**src/rtl/weight_loader.sv**
```systemverilog
// weight_loader: write-side producer for one layer's per-neuron weight
// memories. A neuron-select command opens a load, then a valid/ready word
// stream is written word-by-word into the selected neuron's memory.
// Optional feature macro: WLOAD_BIAS_EN (one extra bias word per load,
// written through the bias_wen one-hot enable).
module weight_loader #(
  parameter int numWeight    = 784,
  parameter int numNeurons   = 30,
  parameter int addressWidth = 10,
  parameter int dataWidth    = 16,
  parameter int selWidth     = 5
) (
  input  logic                    clk,
  input  logic                    rst,
  input  logic                    sel_valid,
  output logic                    sel_ready,
  input  logic [selWidth-1:0]     sel_neuron,
  input  logic                    s_valid,
  output logic                    s_ready,
  input  logic [dataWidth-1:0]    s_data,
  input  logic                    s_last,
  output logic [numNeurons-1:0]   wen,
  output logic [addressWidth-1:0] wadd,
  output logic [dataWidth-1:0]    win,
  output logic                    load_done,
  output logic                    err,
  output logic                    busy
`ifdef WLOAD_BIAS_EN
  ,
  output logic [numNeurons-1:0]   bias_wen
`endif
);

  // One spare counter bit so the bias index (numWeight) is representable.
  localparam int cntWidth = addressWidth + 1;
`ifdef WLOAD_BIAS_EN
  localparam int lastInt = numWeight;
`else
  localparam int lastInt = numWeight - 1;
`endif
  localparam logic [cntWidth-1:0]   lastIdx     = cntWidth'(lastInt);
  localparam logic [selWidth:0]     neuronLimit = (selWidth + 1)'(numNeurons);
  localparam logic [numNeurons-1:0] oneHotBase  = numNeurons'(1);

  typedef enum logic [1:0] {IDLE, LOAD, DRAIN, DONE} state_t;

  state_t                  state_q, state_d;
  logic [selWidth-1:0]     sel_q, sel_d;
  logic [cntWidth-1:0]     cnt_q, cnt_d;
  logic [numNeurons-1:0]   wen_q, wen_d;
  logic [addressWidth-1:0] wadd_q, wadd_d;
  logic [dataWidth-1:0]    win_q, win_d;
  logic                    load_done_q, load_done_d;
  logic                    err_q, err_d;
  logic                    busy_q, busy_d;
  logic                    sel_ready_q, sel_ready_d;
  logic                    s_ready_q, s_ready_d;
  logic                    sel_take, word_take;
`ifdef WLOAD_BIAS_EN
  logic [numNeurons-1:0]   bias_wen_q, bias_wen_d;
`endif

  assign sel_take  = sel_valid & sel_ready_q;
  assign word_take = s_valid & s_ready_q;

  // Next-state and next-output computation; handshakes use the registered
  // ready flags so the outside world and the FSM agree on every transfer.
  always_comb begin
    state_d     = state_q;
    sel_d       = sel_q;
    cnt_d       = cnt_q;
    wen_d       = '0;
    wadd_d      = wadd_q;
    win_d       = win_q;
    load_done_d = 1'b0;
    err_d       = err_q;
`ifdef WLOAD_BIAS_EN
    bias_wen_d  = '0;
`endif
    case (state_q)
      IDLE: begin
        if (sel_take) begin
          if ({1'b0, sel_neuron} < neuronLimit) begin
            sel_d   = sel_neuron;
            cnt_d   = '0;
            err_d   = 1'b0;
            state_d = LOAD;
          end else begin
            err_d = 1'b1;
          end
        end
      end
      LOAD: begin
        if (word_take) begin
`ifdef WLOAD_BIAS_EN
          if (cnt_q == lastIdx) begin
            bias_wen_d = oneHotBase << sel_q;
            win_d      = s_data;
          end else begin
            wen_d  = oneHotBase << sel_q;
            wadd_d = cnt_q[addressWidth-1:0];
            win_d  = s_data;
          end
`else
          wen_d  = oneHotBase << sel_q;
          wadd_d = cnt_q[addressWidth-1:0];
          win_d  = s_data;
`endif
          if (cnt_q == lastIdx) begin
            if (s_last) begin
              state_d = DONE;
            end else begin
              err_d   = 1'b1;
              state_d = DRAIN;
            end
          end else if (s_last) begin
            err_d   = 1'b1;
            state_d = IDLE;
          end else begin
            cnt_d = cnt_q + 1'b1;
          end
        end
      end
      DRAIN: begin
        if (word_take && s_last) begin
          state_d = IDLE;
        end
      end
      DONE: begin
        load_done_d = 1'b1;
        state_d     = IDLE;
      end
      default: state_d = IDLE;
    endcase
    // The completion pulse cycle keeps sel_ready low so it reads as DONE.
    sel_ready_d = (state_d == IDLE) && (state_q != DONE);
    s_ready_d   = (state_d == LOAD) || (state_d == DRAIN);
    busy_d      = (state_d == LOAD);
  end

  // State and registered outputs; reset abandons any partial load at once.
  always_ff @(posedge clk or posedge rst) begin
    if (rst) begin
      state_q     <= IDLE;
      sel_q       <= '0;
      cnt_q       <= '0;
      wen_q       <= '0;
      wadd_q      <= '0;
      win_q       <= '0;
      load_done_q <= 1'b0;
      err_q       <= 1'b0;
      busy_q      <= 1'b0;
      sel_ready_q <= 1'b1;
      s_ready_q   <= 1'b0;
`ifdef WLOAD_BIAS_EN
      bias_wen_q  <= '0;
`endif
    end else begin
      state_q     <= state_d;
      sel_q       <= sel_d;
      cnt_q       <= cnt_d;
      wen_q       <= wen_d;
      wadd_q      <= wadd_d;
      win_q       <= win_d;
      load_done_q <= load_done_d;
      err_q       <= err_d;
      busy_q      <= busy_d;
      sel_ready_q <= sel_ready_d;
      s_ready_q   <= s_ready_d;
`ifdef WLOAD_BIAS_EN
      bias_wen_q  <= bias_wen_d;
`endif
    end
  end

  assign sel_ready = sel_ready_q;
  assign s_ready   = s_ready_q;
  assign wen       = wen_q;
  assign wadd      = wadd_q;
  assign win       = win_q;
  assign load_done = load_done_q;
  assign err       = err_q;
  assign busy      = busy_q;
`ifdef WLOAD_BIAS_EN
  assign bias_wen  = bias_wen_q;
`endif

endmodule

```
**config.mk**
```make
export PLATFORM = ihp-sg13g2
export DESIGN_NAME = weight_loader
export DESIGN_NICKNAME = d
export VERILOG_FILES = /design/src/rtl/weight_loader.sv
export SDC_FILE = /design/constraint.sdc
export NUM_CORES = 1
export LEC_CHECK = 0
export BUFFER_PORTS_ARGS = -buffer_cell sg13g2_buf_2
export CORE_ASPECT_RATIO = 0.9
export CORE_MARGIN = 35
export CORE_UTILIZATION = 57
export CTS_CLUSTER_SIZE = 4
export DETAILED_ROUTE_END_ITERATION = 10
export GPL_TIMING_DRIVEN = 0
export PLACE_DENSITY_LB_ADDON = 0.2
export SLEW_MARGIN = 20
export SYNTH_ARGS = -nofsm -noshare
export SYNTH_HDL_FRONTEND = slang
export SYNTH_SLANG_ARGS = --single-unit
```
**constraint.sdc**
```tcl
create_clock -name clk -period 3.65 [get_ports clk]
set_input_delay 0.365 -clock clk [delete_from_list [all_inputs] [get_ports clk]]
set_output_delay 0.365 -clock clk [all_outputs]
set_load 0.1 [all_outputs]
```
==> metrics.yaml, run 1 <==
yosysTopAreaCell: "dfrbpq_1"
crit_slowest_cell: "nand3_1"
rsz0062_at_grt: "no"
cts_hold_buf: 0
via_per_inst: 5.97
worstHoldEndpoint: "sel_q[1]"
synthXorXnorAreaFrac: 0
place_hpwl_mm: 9.91
finalCriticalPeriod_ns: 1.72
peakVddDrop_v: 0.00486
grt_pass1_vias: 2532
synth_compound_area_frac: 0.0321
ant_nets: 0
cts_setup_buffers: 0
slowest_delay_ns: 0.32
n_antenna_cell: 0
synth_area_leaders: "dfrbpq_1 66%, mux2_1 11%, nor2_1 5.6%, nand3_1 1.9%, and2_1 1.5%"
synth_top_area_frac: 0.659
clockBufferDepth: 2
power_frac_comb: 0.313
clkSlewWorstSetupHoldPaths_ns: 0.03
fin_crit_sh: 0.472
grt_antenna_before_repair: 0
final_common_cell: "buf_2"
seq_area_frac_synth: 0.659
grt.overflow.total: 0
power_frac_clock: 0.183
layout-drive-gt1-share: 0.280
die-area_um2: 29400
cp.required_ns: 3.85
worstPathMaxFanout: 8
status: "finished with violations"
ff2ff_path_depth: 9
p_leak_uw: 0.206
synth_comb_area_leader: "simple AND/OR/NAND/NOR gates"
hp-class: "input port to flip-flop"
reg2reg_to: "wen[28]"
start_util: 0.607
num_io_pins: 87
cp_cell_sequence: "buf_1 > nand2b_1 > buf_4 > buf_1 > nor2_2 > buf_8 > buf_1 > nand3_1 > nor2_1"
synth-seq-cells: 79
synth-simple-area-share: 0.164
die_x_um: 177
yosysWarningCount: 1
cp_num_buf_inv: 5
cp-start-kind: "flip-flop"
final_hold_viol_count: 0
vias: 2363
fin_total_pwr_uw: 2970
worst_slew_pin_slew_ns: 0.285
cts-root-buf: "buf_4"
cts.repair.resized: 0
cts_tree: "built"
drtIter0Drc: 131
syn_inst: 271
final_cell_mix: "90 x buf_2, 79 x dfrbpq_1, 45 x nor2_1"
grt.total_usage: 0.0570
violations: "fanout limit"
setup_tns_ns: 0
finalMaxSlewViolations: 0
critical_path_class: "flip-flop to flip-flop"
grt_pass1_wl_mm: 18.4
post-route-drc-count: 0
p_seq_frac: 0.505
drt-pass1-iter-count: 4
port_buffers: 86
relSlewSlack: 0.886
synth_fp_nets: 297
switching_power_uw: 979
core_um2: 9670
finalSetupViolations: 0
dp.cells: 378
placementRows: 24
wl_per_cell_um: 31.8
internal_power_uw: 1990
final_nets: 423
path_delay_family: "buffers and inverters"
die_y_um: 166
insertion_delay_ns: 0.33
n_fill_cell: 399
stdcell_count: 396
routed_wl_mm: 12.6
fmax_mhz: 580
grt_max_degree: 17
cp-end-kind: "flip-flop"
min_from: "sel_neuron[1]"
worstPathArrival_ns: 1.92
syn2layout_area_growth_pct: 22.7
powerDensity_nw_per_um2: 412
crit_top_cell: "buf_1"
cap_violations: 0
h-tree-depth: 4
hold_depth: 3
numCtsBuffers: 17
syn_area_per_cell_um2: 21.7
drv_fanout: 1
worstReg2RegStart: "state_q[1]"
nWellTaps: 0
netlist-cell-type-count: 26
fin_skew_ns: 0.00508
clock-sinks: 79
synthMuxAreaShare: 0.108
gp_congestion: 0.541
switching_share: 0.330
syn_area_um2: 5870
r2r_setup_slack_ns: 1.93
==> synth_stat cells <==
| master | number |
|---|---|
| nor2_2 | 1 |
| buf_4 | 1 |
| nand3_1 | 12 |
| nand4_1 | 7 |
| nand2b_1 | 2 |
| and2_1 | 10 |
| and4_1 | 3 |
| a221oi_1 | 3 |
| nor4_1 | 5 |
| nor2_1 | 45 |
| o21ai_1 | 6 |
| nor3_2 | 1 |
| inv_1 | 15 |
| a22oi_1 | 5 |
| dfrbpq_1 | 79 |
| buf_8 | 1 |
| nand2_1 | 10 |
| nor3_1 | 6 |
| mux2_1 | 35 |
| nor2b_1 | 3 |
| buf_1 | 8 |
| and3_1 | 2 |
| buf_2 | 4 |
| nand3b_1 | 2 |
| a21oi_1 | 4 |
| or3_1 | 1 |
==> power by group through the flow <==
stage | sequential (uW) | combinational [uW] | clock, uW
after floorplan | 1930 | 280 | 0
after global routing | 1510 | 970 | 578
final | 1500 | 927 | 542
after detailed placement | 1510 | 926 | 0
after global placement | 1500 | 904 | 0
after CTS | 1500 | 932 | 550
==> area by class of cell <==
type,instances,area [um^2],area share
Buffer,14,132,0.0184
Clock buffer,17,392,0.0544
Clock inverter,1,5.44,0.000756
Inverter,15,81.6,0.0113
Multi-Input combinational cell,163,1790,0.248
Sequential cell,79,3870,0.537
Timing Repair Buffer,107,933,0.130
==> per-layer routing <==
| metal | vias up | wire length [um] | GRT usage |
|---|---|---|---|
| Metal1 | 1246 | - | - |
| Metal2 | 1080 | 6190 | 0.127 |
| Metal3 | 35 | 6280 | 0.103 |
| Metal4 | 2 | 121 | 0 |
| Metal5 | - | 15 | 0 |
==> worst max path at each step <==
stage	startpoint	to	depth (start not counted)
finish	state_q[1]	wen[28]	9
floorplan	rst	busy	1
detailed placement	state_q[1]	wen[28]	9
global placement	rst	wen[22]	2
CTS	state_q[1]	wen[28]	9
global route	state_q[1]	wen[27]	9
==> per-stage QoR <==
stage | area [um^2] | setup slack [ns] | hold WS [ns] | utilization
global placement | 6650 | 1.21 | 0.308 | 0.688
detailed placement | 6800 | 1.95 | 0.309 | 0.704
finish | 7200 | 1.93 | 0.211 | 0.745
CTS | 7200 | 1.93 | 0.202 | 0.745
floorplan | 5870 | 1.71 | 0.300 | -
global route | 7200 | 1.80 | 0.190 | 0.745
==> worst register-to-register path, stage by stage, from the launching register on <==
cell and delay [ns]:
dfrbpq_1 0.18, buf_1 0.14, nand2b_1 0.12, buf_4 0.09, buf_1 0.14, nor2_2 0.16, buf_8 0.12, buf_1 0.22
nand3_1 0.32, nor2_1 0.10
==> flip-flops by register name (all words and copies together) (netlist names) <==
register	flops
sel_ready	1
state_q	2
win	16
cnt_q	11
busy	1
wen	30
s_ready	1
err	1
wadd	10
load_done	1
sel_q	5
==> cell families (layout without fill, tap and decap cells) <==
group                  after synthesis  count (layout)
AND/OR/NAND/NOR                    110             110
flip-flops                          79              79
multiplexers                        35              35
AO/OA/AOI/OAI                       18              18
buffers and inverters               29             154
(Power assumes the default switching activity.)
==> inputs of run 2 (changes only) <==
--- a/config.mk
+++ b/config.mk
@@ -8,7 +8,7 @@
 export BUFFER_PORTS_ARGS = -buffer_cell sg13g2_buf_2
 export CORE_ASPECT_RATIO = 0.9
 export CORE_MARGIN = 35
-export CORE_UTILIZATION = 57
+export CORE_UTILIZATION = 48
 export CTS_CLUSTER_SIZE = 4
 export DETAILED_ROUTE_END_ITERATION = 10
 export GPL_TIMING_DRIVEN = 0
==> constraint.sdc (replaced) <==
create_clock -name clk -period 1.4 [get_ports clk]
set_input_delay 0.14 -clock clk [delete_from_list [all_inputs] [get_ports clk]]
set_output_delay 0.14 -clock clk [all_outputs]
set_load 0.1 [all_outputs]
==> run 2 against run 1 <==
Effect of this change:
- the flow still finishes with violations (fanout limit)
- final cell count increased by 5.6%
- critical path depth unchanged
- worst hold slack got worse by 0.094 ns
- die area increased by 11%
- clock skew decreased by 0.0024 ns
- utilization decreased by 11 points
- critical path type is now input port to flip-flop
==> metrics.yaml, run 2 (synthesis gave the netlist of run 1 again) <==
drv_fanout: 1
die_y_um: 175
finalMaxSlewViolations: 0
cp.required_ns: 1.61
critical_path_class: "input port to flip-flop"
grt.total_usage: 0.0535
start_util: 0.495
worstReg2RegStart: "state_q[1]"
finalSetupViolations: 0
relSlewSlack: 0.893
grt_max_degree: 17
grt_pass1_wl_mm: 19.2
cp-end-kind: "flip-flop"
rsz0062_at_grt: "no"
ff2ff_path_depth: 10
ant_nets: 0
gp_congestion: 0.542
cp-start-kind: "input port"
worst_slew_pin_slew_ns: 0.268
final_common_cell: "buf_2"
clockBufferDepth: 2
insertion_delay_ns: 0.33
num_io_pins: 87
violations: "fanout limit"
regArea_um2: 3870
n_antenna_cell: 0
peakVddDrop_v: 0.0108
worstSetupEndpoint: "cnt_q[10]"
fin_crit_sh: 0.951
cts-root-buf: "buf_4"
h-tree-depth: 4
multi_input_area_um2: 1790
cap_violations: 0
worstPathMaxFanout: 8
clock-sinks: 79
p_leak_uw: 0.324
grt.overflow.total: 0
final_hold_viol_count: 0
die-area_um2: 32600
r2r_setup_slack_ns: 0.10
dp_slack_ns: -0.318
fin_skew_ns: 0.00272
drtIter0Drc: 129
largest_reg_flops: 30
post-route-drc-count: 0
cts_tree: "built"
final_nets: 445
core_um2: 11900
whs_ns: 0.118
grt_antenna_before_repair: 0
crit_path_start: "sel_neuron[2]"
port_buffers: 86
drt-pass1-iter-count: 4
vias: 2460
final_cell_mix: "95 x buf_2, 79 x dfrbpq_1, 45 x nor2_1"
syn2layout_area_growth_pct: 29.2
clkSlewWorstSetupHoldPaths_ns: 0.03
layout-drive-gt1-share: 0.287
routed_wl_mm: 13.0
via_per_inst: 5.89
worstPathArrival_ns: 1.54
place_hpwl_mm: 9.88
reg2reg_to: "wen[28]"
finalCriticalPeriod_ns: 1.33
wl_per_cell_um: 31.1
fmax_mhz: 751
placementRows: 27
fin_ws_ns: 0.0693
n_fill_cell: 573
die_x_um: 187
numCtsBuffers: 17
status: "finished with violations"
nWellTaps: 0
powerDensity_nw_per_um2: 1030
hp-class: "input port to flip-flop"
grt_pass1_vias: 2621
==> run 2: timing repair <==
action | 4_1_cts | 5_1_grt
endpoints found under the setup margin | 21 | 46
setup buffers | 2 | 0
pin swaps | 2 | 1
hold buffers | 15 | 6
endpoints found under the hold margin | 15 | 6
gates resized for setup | 3 | 6
==> run 2: layout make-up <==
cell class / count / area share
sequential: 79 / 0.510
multi-input combinational: 163 / 0.236
timing repair buffer: 129 / 0.173
clock buffer: 17 / 0.0517
buffer: 14 / 0.0179
inverter: 15 / 0.0110
clock inverter: 1 / 0.000718
==> run 2: per-stage QoR <==
step | cells | setup TNS, ns | power [uW] | util | cell area [um^2]
floorplan | 271 | 0 | 5760 | - | 5870
global placement | 357 | 0 | 6280 | 0.561 | 6650
detailed placement | 377 | -3.37 | 6350 | 0.573 | 6800
CTS | 412 | 0 | 7820 | 0.630 | 7470
global route | 418 | 0 | 8080 | 0.640 | 7580
finish | 418 | 0 | 7790 | 0.640 | 7580
==> run 2: how the worst min path moves through the flow <==
stage | from | slack [ns] | cells past startpoint | end
5_1_grt | s_last | 0.12 | 4 | cnt_q[3]
3_3_place_gp | win[13] | 0.31 | 1 | win[13]
2_1_floorplan | sel_neuron[4] | 0.25 | 2 | sel_q[4]
6_report | s_last | 0.12 | 4 | cnt_q[3]
3_5_place_dp | win[4] | 0.31 | 1 | win[4]
4_1_cts | s_data[0] | 0.0007 | 2 | win[0]
==> run 2: routing by layer <==
| layer | up-vias | GRT usage | wire length (um) |
|---|---|---|---|
| Metal5 | - | 0 | 8 |
| Metal4 | 5 | 0.00133 | 236 |
| Metal3 | 46 | 0.0883 | 5910 |
| Metal2 | 1122 | 0.128 | 6840 |
| Metal1 | 1287 | - | - |
==> run 2: critical path, stage by stage <==
cell           delay [ns]
dlygate4sd3_1        0.36
buf_2                0.08
nand4_1              0.19
nand3_1              0.09
buf_1                0.15
buf_2                0.12
buf_1                0.18
and2_1               0.14
mux2_1               0.09
==> run 2: report_power, final <==
part / switching [uW] / internal [uW]
logic: 1800 / 674
registers: 200 / 3700
clock network: 562 / 862
total: 2560 / 5230
